File: src/rtl/seq_divider_ctrl.sv
// Iterative unsigned restoring divider: one shared WIDTH+1 bit adder, one quotient bit per clock.
// start/busy/done handshake; results held until the next accepted start.

module seq_divider_adder #(
  parameter int N = 9
) (
  input  logic signed [N-1:0] a,
  input  logic signed [N-1:0] b,
  input  logic                cin,
  output logic signed [N-1:0] sum
);
  assign sum = a + b + {{(N-1){1'b0}}, cin};
endmodule

module seq_divider_ctrl #(
  parameter int WIDTH = 8
) (
  input  logic             clk,
  input  logic             rst,
  input  logic             start,
  input  logic [WIDTH-1:0] dividend,
  input  logic [WIDTH-1:0] divisor,
  output logic             busy,
  output logic             done,
  output logic [WIDTH-1:0] quotient,
  output logic [WIDTH-1:0] remainder,
  output logic             div_by_zero,
  output logic [1:0]       state_dbg
);
  localparam int CW = $clog2(WIDTH + 1);

  // Handshake: start is taken on a rising edge only in IDLE or DONE; busy marks RUN,
  // done is a one-cycle pulse from which quotient/remainder/div_by_zero are valid.
  typedef enum logic [1:0] {IDLE = 2'd0, RUN = 2'd1, DONE = 2'd2} state_t;

  state_t           state;
  logic [WIDTH:0]   rem;
  logic [WIDTH-1:0] q;
  logic [WIDTH-1:0] d;
  logic [CW-1:0]    cnt;
  logic [WIDTH:0]   s;
  logic [WIDTH:0]   sum;

  assign s = {rem[WIDTH-1:0], q[WIDTH-1]};

  // Always connected; its output only matters while in RUN.
  seq_divider_adder #(.N(WIDTH + 1)) u_adder (
    .a   (s),
    .b   (~{1'b0, d}),
    .cin (1'b1),
    .sum (sum)
  );

  always_ff @(posedge clk or posedge rst) begin
    if (rst) begin
      state       <= IDLE;
      rem         <= '0;
      q           <= '0;
      d           <= '0;
      cnt         <= '0;
      busy        <= 1'b0;
      done        <= 1'b0;
      div_by_zero <= 1'b0;
    end else begin
      case (state)
        IDLE, DONE: begin
          if (start) begin
            d           <= divisor;
            cnt         <= CW'(WIDTH);
            div_by_zero <= (divisor == '0);
            if (divisor == '0) begin
              // Defined divide-by-zero result, no iterations.
              q     <= '1;
              rem   <= {1'b0, dividend};
              state <= DONE;
              busy  <= 1'b0;
              done  <= 1'b1;
            end else begin
              q     <= dividend;
              rem   <= '0;
              state <= RUN;
              busy  <= 1'b1;
              done  <= 1'b0;
            end
          end else begin
            state <= IDLE;
            busy  <= 1'b0;
            done  <= 1'b0;
          end
        end
        RUN: begin
          // sum[WIDTH] set means s < d: restore by keeping s.
          rem <= sum[WIDTH] ? s : sum;
          q   <= {q[WIDTH-2:0], ~sum[WIDTH]};
          cnt <= cnt - 1'b1;
          if (cnt == CW'(1)) begin
            state <= DONE;
            busy  <= 1'b0;
            done  <= 1'b1;
          end
        end
        default: begin
          state <= IDLE;
          busy  <= 1'b0;
          done  <= 1'b0;
        end
      endcase
    end
  end

  assign quotient  = q;
  assign remainder = rem[WIDTH-1:0];
  assign state_dbg = state;

endmodule
File: config.mk
export PLATFORM = asap7
export DESIGN_NAME = seq_divider_ctrl
export DESIGN_NICKNAME = d
export VERILOG_FILES = /design/src/rtl/seq_divider_ctrl.sv
export SDC_FILE = /design/constraint.sdc
export NUM_CORES = 1
export LEC_CHECK = 0
export ABC_AREA = 0
export BUFFER_PORTS_ARGS = -buffer_cell BUFx2_ASAP7_75t_R
export CORE_UTILIZATION = 45
export CORNER = BC
export CTS_CLUSTER_DIAMETER = 8
export DETAILED_ROUTE_END_ITERATION = 8
export PLACE_DENSITY_LB_ADDON = 0.15
export RECOVER_POWER = 50
export SETUP_SLACK_MARGIN = 10.0
export SLEW_MARGIN = 20
export SYNTH_ARGS = -nofsm -noshare
export SYNTH_HDL_FRONTEND = slang
export SYNTH_SLANG_ARGS = --single-unit
File: constraint.sdc
# times in ps, capacitances in fF
create_clock -name clk -period 240 [get_ports clk]
set_input_delay 48 -clock clk [delete_from_list [all_inputs] [get_ports clk]]
set_output_delay 48 -clock clk [all_outputs]
set_load 5 [all_outputs]
==> impl_summary.txt, run 1 <==
----------------------------------------------------
[Run status]
  Status ... finished with violations
  Violations in the final reports ... negative setup slack

[Place]
  Total placed cells including tap cells ... 327
  Routability-driven placement congestion ratio ... 0.5460
  Post-detailed-placement half-perimeter wirelength ... 444.2 um
  Input/output buffers ... 39

[Pwr]
  Post-layout power ... 1.738 mW
  Power density cells ... slightly below 50000 nW/um^2
  Leakage power ... 18.67 nW
  Worst voltage drop across the vdd grid ... between 0.008 and 0.009 V

[Global routing]
  Vias in the first global route ... 1960
  Overall routing resource usage ... 7.355%
  Global route total overflow ... 0
  Pin count of the biggest net entering global routing ... 32
  First-pass GRT wire length ... ~900 um

[Setup path]
  Max stage delay cell, worst path ... DFFASRHQNx1_ASAP7_75t_R
  Number of cells on the worst reg-to-reg path ... 10
  Startpoint of the worst register-to-register path ... d[0]$_DFFE_PP0P_
  Number of buffer and inverter instances along the worst setup path ... 1
  Critical Path Max Stage Delay ... 45 ps
  Critical R2R Capture ... rem[0]$_DFFE_PP0P_
  CP Capture Type ... flip-flop
  Register-to-register setup slack ... -12 ps
  Launching element type of the critical path ... flip-flop
  Worst setup path class ... flip-flop to flip-flop
  Arrival time of data at the critical path endpoint ... approximately 290 ps
  Top delay family on crit path ... compound AO/OA/AOI/OAI gates
  Cells along the critical path ... INVx1, AND2x2, FAx1, MAJx2, OA21x2, OA31x2, XNOR2x2, OR3x1, AO21x1, OA211x2
  Data required time of the critical path ... 275 ps
  Largest fanout on the critical path ... 3

[Floorplanning]
  Initial Util ... 47.31%
  Core Box Area ... 59.19 um^2
  Die width ... 9.889 um
  Floorplan die height ... 9.889 um
  I/O Pins ... 40
  Number of cell rows ... 28
  Area of the die ... 97.79 um^2

[Cells and area]
  Ratio of cells with drive above 1 in the final layout ... 45.94%
  Non-filler cells in the finished layout ... 339
  Filler instances ... 342
  Signed area change from the synthesized netlist to the final layout ... 26.71%
  Final standard cell utilization of the core ... 59.95%
  Antenna diode count ... 0
  Nets@finish ... 302

[Yosys]
  Most used flip-flop cell after synthesis ... DFFASRHQNx1_ASAP7_75t_R
  Top cells by instance count after synthesis ... DFFASRHQNx1_ASAP7_75t_R (31), INVx1_ASAP7_75t_R (21), AO21x1_ASAP7_75t_R (17)
  Proportion of netlist area held by the largest area contributor ... 41.96%
  Most frequent cell after synthesis ... DFFASRHQNx1_ASAP7_75t_R
  Async SR Flop Fraction ... 100.0%
  Mapped cell area ... 28.01 um^2
  Share of the yosys chip area belonging to registers ... 41.96%
  Average cell area after synthesis ... about 0.14 um^2
  Cell types occupying the most area after synthesis ... DFFASRHQNx1_ASAP7_75t_R (42%), AO21x1_ASAP7_75t_R (5.3%), OA21x2_ASAP7_75t_R (4.4%)
  Number of synthesized register bits ... 31
  Largest area contributor in the synthesized netlist ... DFFASRHQNx1_ASAP7_75t_R
  Unique masters post-synth ... 31
  Synth Instances ... just under 200
  Yosys warning count ... 1

[Timing]
  Peak clock frequency supported by timing ... slightly below 4000 MHz
  Worst relative slew slack ... 66.60%
  Post-route minimum period ... approximately 250 ps
  Fin crit share ... 105.0%
  Worst slew pin tran ... 106.9 ps
  Total count of hold-check failures in the final report ... 0
  Worst clock skew ... 3.379 ps
  Setup repair after global routing missed its margin ... yes
  Final setup fails ... 8
  Final WS setup ... -11.90 ps
  Post-route worst hold slack ... between 20 and 25 ps
  Slew Limit Fails ... 0
  Total Negative Setup Slacks ... -42.77 ps

[Routing]
  Post-Route WL ... around 580 um
  Iteration-0 DRC Markers ... 18
  Average wire length per cell after detail routing ... 1.714 um
  Final routed DRC violation total ... 0
  Drt via density ... between 6 and 7
  Via count ... 2154
  First-pass DRT Iterations ... 3
  Remaining antenna violation count after routing ... 0

[Clock tree]
  Worst skew pair latency ... 38 ps
  Total clock buffers created by CTS ... 5
  CTS sink cnt ... 31
  Bufs on Longest Clock Path ... 2
  Clk slew on worst S/H paths ... 22 ps
  Deepest level of the CTS H-tree ... 2
  Master cell of the clock root buffer ... BUFx2_ASAP7_75t_R
  CTS tree ... done

[Min path]
  HP Start ... divisor[6]
  Hold-critical path depth ... 2
  Hold/Removal Path Class ... input port to flip-flop
  Worst Hold End ... d[6]$_DFFE_PP0P_

[Job]
  Max Cap Viol ... 0

----------------------------------------------------
## report_power, final
group          internal, mW  switching, mW  leakage [nW]
clock                0.0378         0.0708         0.359
sequential            0.342         0.0789          3.67
combinational         0.629          0.579          14.6
## worst reg2reg max path, delay by kind of cell (launching register included)
kind / cells / stage delay [ps]
compound gates: 4 / 82
flops: 1 / 45
buf+inv: 1 / 10
simple gates: 2 / 40
xor+xnor: 1 / 29
fa+ha+maj: 2 / 45
## registers in the layout, summed over array words and instances (netlist names)
name,flops
d,8
quotient,8
rem,8
cnt,4
div_by_zero,1
done,1
state_dbg,1
## worst max-delay path by stage
stage / slack [ps] / to / startpoint / cells past startpoint
after CTS: -11 / rem[0]$_DFFE_PP0P_ / d[0]$_DFFE_PP0P_ / 10
after detailed placement: -14 / rem[0]$_DFFE_PP0P_ / d[0]$_DFFE_PP0P_ / 10
after floorplan: -13 / rem[2]$_DFFE_PP0P_ / d[0]$_DFFE_PP0P_ / 10
after global placement: -11 / rem[0]$_DFFE_PP0P_ / d[0]$_DFFE_PP0P_ / 10
final: -12 / rem[0]$_DFFE_PP0P_ / d[0]$_DFFE_PP0P_ / 10
after global routing: -18 / rem[2]$_DFFE_PP0P_ / d[0]$_DFFE_PP0P_ / 10
## timing repair
action                     in CTS  in global routing
resized for setup               0                  1
setup buffers                   2                  1
cloned                          1                  0
setup endpoints to repair       8                  8
hold buffers                    0                  0
pin swaps                       4                  4
## cell families after synthesis
kind of cell | after synthesis | share of synthesized area [%]
other cells | 1 | 0.1562
fa+ha+maj | 8 | 4.008
buf+inv | 33 | 6.455
xor+xnor | 11 | 6.455
flops | 31 | 41.96
compound gates | 57 | 23.58
simple gates | 54 | 17.39
## per-layer routing
metal / routed length (um) / part of all wire, % / vias up / track usage (%)
M7: 0 / 0 / - / 0
M6: 0 / 0 / 0 / 0
M5: 30 / 5.2 / 0 / 3.230
M4: 43 / 7.4 / 39 / 2.687
M3: 283 / 49 / 107 / 14.60
M2: 223 / 38 / 1197 / 15.57
M1: - / - / 811 / -
## through the flow
step / cell area (um^2) / worst slack, ps
floorplan: 29.32 / -13.14
global placement: 34.45 / -10.83
detailed placement: 34.45 / -13.74
CTS: 35.39 / -10.81
global route: 35.49 / -18.12
finish: 35.49 / -11.90
## cells in the final DEF (no fill, tap or decap), types with 2 or more instances in the layout
master                   netlist  final
OR3x1_ASAP7_75t_R              9      9
AND4x1_ASAP7_75t_R             3      3
MAJx2_ASAP7_75t_R              7      7
DFFASRHQNx1_ASAP7_75t_R       31     31
OA222x2_ASAP7_75t_R            6      6
OA21x2_ASAP7_75t_R            12     12
INVx1_ASAP7_75t_R             21     21
AO32x1_ASAP7_75t_R             2      2
BUFx2_ASAP7_75t_R              7     46
NAND2x1_ASAP7_75t_R           11     11
OR4x1_ASAP7_75t_R              2      2
OA211x2_ASAP7_75t_R            8      8
AND2x2_ASAP7_75t_R            12     12
BUFx3_ASAP7_75t_R              0     16
NOR2x1_ASAP7_75t_R             3      3
OR2x2_ASAP7_75t_R              6      6
INVx3_ASAP7_75t_R              0      2
TIEHIx1_ASAP7_75t_R            1     31
XOR2x2_ASAP7_75t_R             3      3
AO21x1_ASAP7_75t_R            17     17
XNOR2x1_ASAP7_75t_R            3      4
AOI211x1_ASAP7_75t_R           2      2
INVx2_ASAP7_75t_R              4      4
XNOR2x2_ASAP7_75t_R            5      5
OAI21x1_ASAP7_75t_R            4      4
AOI21x1_ASAP7_75t_R            3      3
AND3x1_ASAP7_75t_R             7      7
## cell type report
type | instances | area (um^2) | area share [%]
Clock buffer | 6 | 0.4374 | 1.233
Clock inverter | 2 | 0.1458 | 0.4108
Inverter | 25 | 1.152 | 3.246
Multi-Input combinational cell | 131 | 14.58 | 41.08
Sequential cell | 31 | 11.75 | 33.11
Tap cell | 56 | 1.633 | 4.601
Tie cell | 31 | 1.356 | 3.821
Timing Repair Buffer | 57 | 4.432 | 12.49
Power figures use the tool's default switching activity.
==> run 2, diff against run 1 <==
- CORE_UTILIZATION: 45 -> 30
- CTS_CLUSTER_DIAMETER: 8 -> default
==> impl_summary.txt, run 2 (same netlist as run 1, synthesis figures left out) <==
----------------------------------------------------
[Global routing]
  Pin count of the biggest net entering global routing ... 32 (unchanged)
  Overall routing resource usage ... 6.206% (-1.1 points)
  Vias in the first global route ... 2175 (+11%)
  First-pass GRT wire length ... 1.054 mm (+17%)
  Global route total overflow ... 0 (unchanged)

[Timing]
  Setup repair after global routing missed its margin ... yes
  Final setup fails ... 8 (unchanged)
  Worst slew pin tran ... 107.2 ps (+0.3253 ps)
  Peak clock frequency supported by timing ... 3890 MHz (-2.0%)
  Worst clock skew ... 3.872 ps (+0.4935 ps)
  Total Negative Setup Slacks ... -70.07 ps (-27.30 ps)
  Fin crit share ... 107.1% (+2.2 points)
  Final WS setup ... -17.06 ps (-5.168 ps)
  Slew Limit Fails ... 0 (unchanged)
  Post-route minimum period ... 257.1 ps (+5.168 ps)
  Total count of hold-check failures in the final report ... 0 (unchanged)
  Worst relative slew slack ... 66.50% (-0.10 points)

[Clock tree]
  Deepest level of the CTS H-tree ... 2 (unchanged)
  Bufs on Longest Clock Path ... 2 (unchanged)
  Worst skew pair latency ... 39 ps (about the same)
  CTS sink cnt ... 31 (unchanged)
  Master cell of the clock root buffer ... BUFx2_ASAP7_75t_R
  Quantity of hold-fixing buffers added after cts ... 0 (unchanged)
  Clk slew on worst S/H paths ... 25 ps (+3 ps)
  Total clock buffers created by CTS ... 5 (unchanged)
  CTS tree ... done

[Setup path]
  Critical Path Max Stage Delay ... 47 ps (about the same)
  Worst setup startpoint ... d[0]$_DFFE_PP0P_
  Number of cells on the worst reg-to-reg path ... 10 (unchanged)
  Worst setup path class ... flip-flop to flip-flop
  Register-to-register setup slack ... -17 ps (-5 ps)
  Arrival time of data at the critical path endpoint ... 291 ps (+4 ps)
  Critical R2R Capture ... rem[0]$_DFFE_PP0P_
  Launching element type of the critical path ... flip-flop
  CP Capture Type ... flip-flop
  Max stage delay cell, worst path ... DFFASRHQNx1_ASAP7_75t_R
  Startpoint of the worst register-to-register path ... d[0]$_DFFE_PP0P_
  Number of buffer and inverter instances along the worst setup path ... 1 (unchanged)
  Cells along the critical path ... INVx1, AND2x2, FAx1, MAJx2, OA21x2, OA31x2, XNOR2x2, AO21x1, AO21x1, OA211x2
  Critical path's most frequent cell ... AO21x1_ASAP7_75t_R
  Data required time of the critical path ... 274 ps (-2 ps)
  Largest fanout on the critical path ... 8 (+5)
  Top delay family on crit path ... compound AO/OA/AOI/OAI gates

[Routing]
  Remaining antenna violation count after routing ... 0 (unchanged)
  Drt via density ... 6.125 (-3.6%)
  Iteration-0 DRC Markers ... 42 (+24)
  First-pass DRT Iterations ... 4 (+1)
  Average wire length per cell after detail routing ... 1.821 um (+6.3%)
  Post-Route WL ... 672 um (+16%)
  Via count ... 2260 (+4.9%)
  Final routed DRC violation total ... 0 (unchanged)

[Job]
  Max Cap Viol ... 0 (unchanged)

[Floorplanning]
  I/O Pins ... 40 (unchanged)
  Core Box Area ... 90.83 um^2 (+53%)
  Number of cell rows ... 35 (+25%)
  Area of the die ... 136.0 um^2 (+39%)
  Initial Util ... 30.83% (-16 points)
  Floorplan die height ... 11.66 um (+18%)
  Die width ... 11.66 um (+18%)

[Place]
  Routability-driven placement congestion ratio ... 0.5363 (-1.8%)
  Input/output buffers ... 39 (unchanged)
  Post-detailed-placement half-perimeter wirelength ... 503.1 um (+13%)
  Post-Place Setup Slack ... -16.71 ps (-2.961 ps)

[Cells and area]
  Leading cell types in the layout, fill and taps excluded ... BUFx2_ASAP7_75t_R (47), DFFASRHQNx1_ASAP7_75t_R (31), TIEHIx1_ASAP7_75t_R (31), BUFx3_ASAP7_75t_R (31), INVx1_ASAP7_75t_R (21)
  Ratio of cells with drive above 1 in the final layout ... 49.16% (+3.2 points)
  Antenna diode count ... 0 (unchanged)
  Signed area change from the synthesized netlist to the final layout ... 33.11%
  Commonest non-fill, non-tap cell in the layout ... BUFx2_ASAP7_75t_R
  Nets@finish ... 318 (+5.3%)

[Run status]
  Status ... finished with violations
  Violations in the final reports ... negative setup slack

[Min path]
  HP Start ... divisor[6]
  Worst Hold End ... d[6]$_DFFE_PP0P_
  Hold-critical path depth ... 2 (unchanged)
  Hold/Removal Path Class ... input port to flip-flop

[Pwr]
  Leakage power ... 19.88 nW (+6.5%)
  Power density cells ... 49120 nW/um^2 (+0.31%)
  Post-layout power ... 1.831 mW (+5.4%)
  Worst voltage drop across the vdd grid ... 0.008994 V (+5.5%)

----------------------------------------------------
[run 2: changes by cell type in the layout (fill, tap and decap cells not counted), sizes merged]
| cell | change |
|---|---|
| XNOR2 | -1 |
| BUF | +17 |
[run 2: worst max-delay path by stage]
stage / cells after the start / slack [ps] / endpoint
3_3_place_gp: 10 / -12 / rem[0]$_DFFE_PP0P_
6_report: 10 / -17 / rem[0]$_DFFE_PP0P_
2_1_floorplan: 10 / -13 / rem[2]$_DFFE_PP0P_
5_1_grt: 10 / -22 / rem[2]$_DFFE_PP0P_
4_1_cts: 10 / -15 / rem[0]$_DFFE_PP0P_
3_5_place_dp: 10 / -17 / rem[0]$_DFFE_PP0P_
[run 2: area by class of cell]
class                      count  area [um^2]
timing repair buffer          74        5.992
multi-input combinational    130        14.41
clock buffer                   6       0.4374
inverter                      25        1.152
sequential                    31        11.75
fill                         499        53.55
tie                           31        1.356
tap                           70        2.041
clock inverter                 2       0.1458
[run 2: worst reg2reg max path, delay by kind of cell, from the launching register on]
family / cells / stage delay (ps)
AOI/OAI and AO/OA: 5 / 99
adders and majority gates: 2 / 45
buffers and inverters: 1 / 10
and+or+nand+nor: 1 / 19
DFF: 1 / 47
xor gates and xnor gates: 1 / 34
[run 2: what timing repair did]
action,in CTS,in global routing
gates cloned,0,0
setup buffers,14,0
resized for setup,2,0
endpoints found under the hold margin,0,0
pin swaps,6,2
setup endpoints to repair,8,8
[run 2: where the power goes]
| part | leakage, nW | internal, mW | switching, mW | total (mW) |
|---|---|---|---|---|
| Combinational | 15.9 | 0.701 | 0.598 | 1.30 |
| Sequential | 3.67 | 0.342 | 0.0778 | 0.420 |
| Clock | 0.359 | 0.0379 | 0.0746 | 0.113 |
| Total | 19.9 | 1.08 | 0.751 | 1.83 |
[run 2: metal layers]
| metal | share of wire, % | global-route usage [%] | wire [um] | up-vias |
|---|---|---|---|---|
| M4 | 5.1 | 1.626 | 34 | 38 |
| M5 | 4.5 | 2.265 | 30 | 0 |
| M1 | - | - | - | 845 |
| M6 | 0 | 0 | 0 | 0 |
| M7 | 0 | 0 | 0 | - |
| M3 | 52 | 12.92 | 349 | 106 |
| M2 | 38 | 13.35 | 258 | 1271 |
[run 2: per-stage QoR]
step / area [um^2] / hold WS, ps / utilization (%) / cells
2_1_floorplan: 29.32 / 38.70 / - / 225
3_3_place_gp: 35.44 / 40.03 / 39.02 / 347
3_5_place_dp: 35.44 / 40.19 / 39.02 / 347
4_1_cts: 37.31 / 22.43 / 41.08 / 369
5_1_grt: 37.28 / 20.13 / 41.04 / 369
6_report: 37.28 / 22.72 / 41.04 / 369
==> run 3, diff against run 2 <==
- CORE_UTILIZATION: 30 -> 50
- SYNTH_HIERARCHICAL: default -> 1
- SYNTH_MINIMUM_KEEP_SIZE: default -> 0
==> impl_summary.txt, run 3 <==
----------------------------------------------------
[Cells and area]
  Ratio of cells with drive above 1 in the final layout ... 49.82% (+0.65 points)
  Leading cell types in the layout, fill and taps excluded ... BUFx2_ASAP7_75t_R (46), TIEHIx1_ASAP7_75t_R (33), DFFASRHQNx1_ASAP7_75t_R (31)
  Antenna diode count ... 0 (unchanged)
  Nets@finish ... 294 (-7.5%)
  Non-filler cells in the finished layout ... 327 (-11%)
  Fin area ... 34.99 um^2 (-6.1%)
  Signed area change from the synthesized netlist to the final layout ... 28.68%
  Commonest non-fill, non-tap cell in the layout ... BUFx2_ASAP7_75t_R

[Routing]
  Iteration-0 DRC Markers ... 31 (-26%)
  First-pass DRT Iterations ... 4 (unchanged)
  Average wire length per cell after detail routing ... 1.676 um (-8.0%)
  Final routed DRC violation total ... 0 (unchanged)
  Via count ... 2111 (-6.6%)
  Post-Route WL ... 548 um (-18%)
  Drt via density ... 6.456 (+5.4%)
  Remaining antenna violation count after routing ... 0 (unchanged)

[Timing]
  Final setup fails ... 9 (+1)
  Total count of hold-check failures in the final report ... 0 (unchanged)
  Worst clock skew ... 3.544 ps (-0.3280 ps)
  Worst relative slew slack ... 65.24% (-1.3 points)
  Slew Limit Fails ... 0 (unchanged)
  Peak clock frequency supported by timing ... 3574 MHz (-8.1%)
  Setup repair after global routing missed its margin ... yes
  Total Negative Setup Slacks ... -342.1 ps (-272.1 ps)
  Worst slew pin tran ... 111.2 ps (+4.024 ps)
  Post-route worst hold slack ... 23.49 ps (+0.7685 ps)
  Fin crit share ... 116.6% (+9.5 points)
  Post-route minimum period ... 279.8 ps (+22.77 ps)
  Final WS setup ... -39.84 ps (-22.77 ps)

[Floorplanning]
  Floorplan die height ... 9.374 um (-20%)
  Number of cell rows ... 27 (-23%)
  Initial Util ... 50.79% (+20 points)
  Die width ... 9.374 um (-20%)
  Core Box Area ... 53.54 um^2 (-41%)
  I/O Pins ... 40 (unchanged)
  Area of the die ... 87.87 um^2 (-35%)

[Run status]
  Violations in the final reports ... negative setup slack
  Status ... finished with violations

[Clock tree]
  CTS sink cnt ... 31 (unchanged)
  CTS tree ... done
  Master cell of the clock root buffer ... BUFx2_ASAP7_75t_R
  Worst skew pair latency ... 37 ps (about the same)
  Total clock buffers created by CTS ... 5 (unchanged)
  Number of buffers inserted to repair setup after CTS ... 0 (-14)
  Bufs on Longest Clock Path ... 2 (unchanged)
  Deepest level of the CTS H-tree ... 2 (unchanged)
  Clk slew on worst S/H paths ... 23 ps (-2 ps)

[Pwr]
  Switching power as a share of total power ... 40.10% (-0.89 points)
  Worst voltage drop across the vdd grid ... 0.008347 V (-7.2%)
  Leakage power ... 18.28 nW (-8.0%)
  Post-layout power ... 1.630 mW (-11%)
  Comb pwr share ... 67.3% (-3.6 points)
  Design internal power ... 976.5 uW (-9.6%)
  Power density cells ... 46590 nW/um^2 (-5.1%)
  Power share of the clock group ... 9.1% (+3.0 points)
  Power dissipated by switching net loads ... 653.8 uW (-13%)
  Reg power frac ... 23.7% (+0.8 points)

[Global routing]
  M4 layer usage reported by global route ... 3.189% (+1.6 points)
  Fraction of M2 tracks used by global routing ... 18.17% (+4.8 points)
  M3 capacity usage during global routing ... 15.68% (+2.8 points)
  Global route total overflow ... 0 (unchanged)
  First-pass GRT wire length ... 883 um (-16%)
  Pin count of the biggest net entering global routing ... 32 (unchanged)
  Vias in the first global route ... 1893 (-13%)
  Busiest grt layer ... M2
  Overall routing resource usage ... 8.013% (+1.8 points)

[Yosys]
  Synth Instances ... 183 (-6.2%)
  Proportion of netlist area held by the largest area contributor ... 43.22% (+1.3 points)
  Mapped cell area ... 27.19 um^2 (-2.9%)
  Yosys warning count ... 33 (+32)
  Largest area contributor in the synthesized netlist ... DFFASRHQNx1_ASAP7_75t_R
  Cell types occupying the most area after synthesis ... DFFASRHQNx1_ASAP7_75t_R (43%), AO222x2_ASAP7_75t_R (5.1%), OA222x2_ASAP7_75t_R (5.1%)
  Async SR Flop Fraction ... 100.0% (unchanged)
  Average cell area after synthesis ... 0.1486 um^2 (+3.5%)
  Share of the yosys chip area belonging to registers ... 43.22% (+1.3 points)
  Unique masters post-synth ... 33 (+6.5%)
  Number of synthesized register bits ... 31 (unchanged)
  Most used flip-flop cell after synthesis ... DFFASRHQNx1_ASAP7_75t_R
  Top cells by instance count after synthesis ... DFFASRHQNx1_ASAP7_75t_R (31), INVx1_ASAP7_75t_R (31), AO21x1_ASAP7_75t_R (14)

[Place]
  Post-Place Cell Area ... 34.06 um^2 (-3.9%)
  Post-detailed-placement half-perimeter wirelength ... 413.1 um (-18%)
  Total placed cells including tap cells ... 318 (-8.4%)
  Routability-driven placement congestion ratio ... 0.5532 (+3.2%)
  Input/output buffers ... 39 (unchanged)

[Job]
  Max Cap Viol ... 0 (unchanged)

[Min path]
  Hold/Removal Path Class ... input port to flip-flop
  HP Start ... divisor[4]

[Setup path]
  CP Capture Type ... flip-flop
  Worst setup path class ... flip-flop to flip-flop
  Arrival time of data at the critical path endpoint ... 313 ps (+22 ps)
  Worst setup startpoint ... d[0]$_DFFE_PP0P_
  Largest fanout on the critical path ... 5 (-3)
  Launching element type of the critical path ... flip-flop
  Data required time of the critical path ... 273 ps (about the same)
  Startpoint of the worst register-to-register path ... d[0]$_DFFE_PP0P_

----------------------------------------------------
-- run 3: worst paths after layout --
path,endpoint,slack [ps],depth (start not counted)
worst min register to register,cnt[1]$_DFFE_PP0P_,44,1
max in group asynchronous,rem[3]$_DFFE_PP0P_,172,3
worst max register to register,rem[6]$_DFFE_PP0P_,-40,11
min in group asynchronous,d[3]$_DFFE_PP0P_,41,3
worst min-delay path,d[4]$_DFFE_PP0P_,23,2
worst max-delay path,rem[6]$_DFFE_PP0P_,-40,11
-- run 3: power by group through the flow --
stage | combinational (mW) | sequential (mW) | clock [mW]
final | 1.10 | 0.386 | 0.148
after CTS | 1.10 | 0.386 | 0.149
after detailed placement | 1.08 | 0.392 | 0
after global placement | 1.08 | 0.391 | 0
after floorplan | 0.900 | 0.399 | 0
after global routing | 1.14 | 0.392 | 0.155
-- run 3: critical path, stage by stage (launching register included) --
cell                     delay, ps
DFFASRHQNx1_ASAP7_75t_R         52
FAx1_ASAP7_75t_R                22
INVx1_ASAP7_75t_R               12
FAx1_ASAP7_75t_R                20
INVx2_ASAP7_75t_R                9
MAJx2_ASAP7_75t_R               21
MAJx2_ASAP7_75t_R               23
AO21x1_ASAP7_75t_R              19
OA211x2_ASAP7_75t_R             34
AND2x2_ASAP7_75t_R              18
AO21x1_ASAP7_75t_R              15
AO222x2_ASAP7_75t_R             29
-- run 3: stage by stage --
step / utilization (%) / setup slack [ps]
after global placement: 63.62 / -33.84
final: 65.36 / -39.84
after CTS: 65.41 / -38.74
after detailed placement: 63.62 / -35.89
after global routing: 65.36 / -48.35
after floorplan: - / -40.30
-- run 3: logic make-up after synthesis --
logic type	synth area share, %
other	0.1609
adder cells (fa/ha/maj)	4.182
flip-flops	43.22
AO/OA/AOI/OAI	23.00
buffers and inverters	6.810
XOR/XNOR	6.488
AND/OR/NAND/NOR	16.14
-- run 3: per-layer routing --
| layer | up-vias | wire length, um |
|---|---|---|
| M1 | 775 | - |
| M4 | 25 | 63 |
| M2 | 1173 | 205 |
| M7 | - | 0 |
| M5 | 0 | 17 |
| M6 | 0 | 0 |
| M3 | 138 | 262 |
-- run 3: timing repair --
item	CTS	global route
gates cloned	1	0
setup endpoints to repair	9	9
resized for setup	0	0
hold buffers	0	0
pin swaps	1	0
-- run 3: cell type report --
cell class	instances	area [um^2]
sequential	31	11.75
tie	33	1.443
multi-input combinational	114	13.72
fill	303	18.55
timing repair buffer	55	4.214
tap	54	1.575
inverter	32	1.443
clock inverter	1	0.07290
clock buffer	7	0.7727
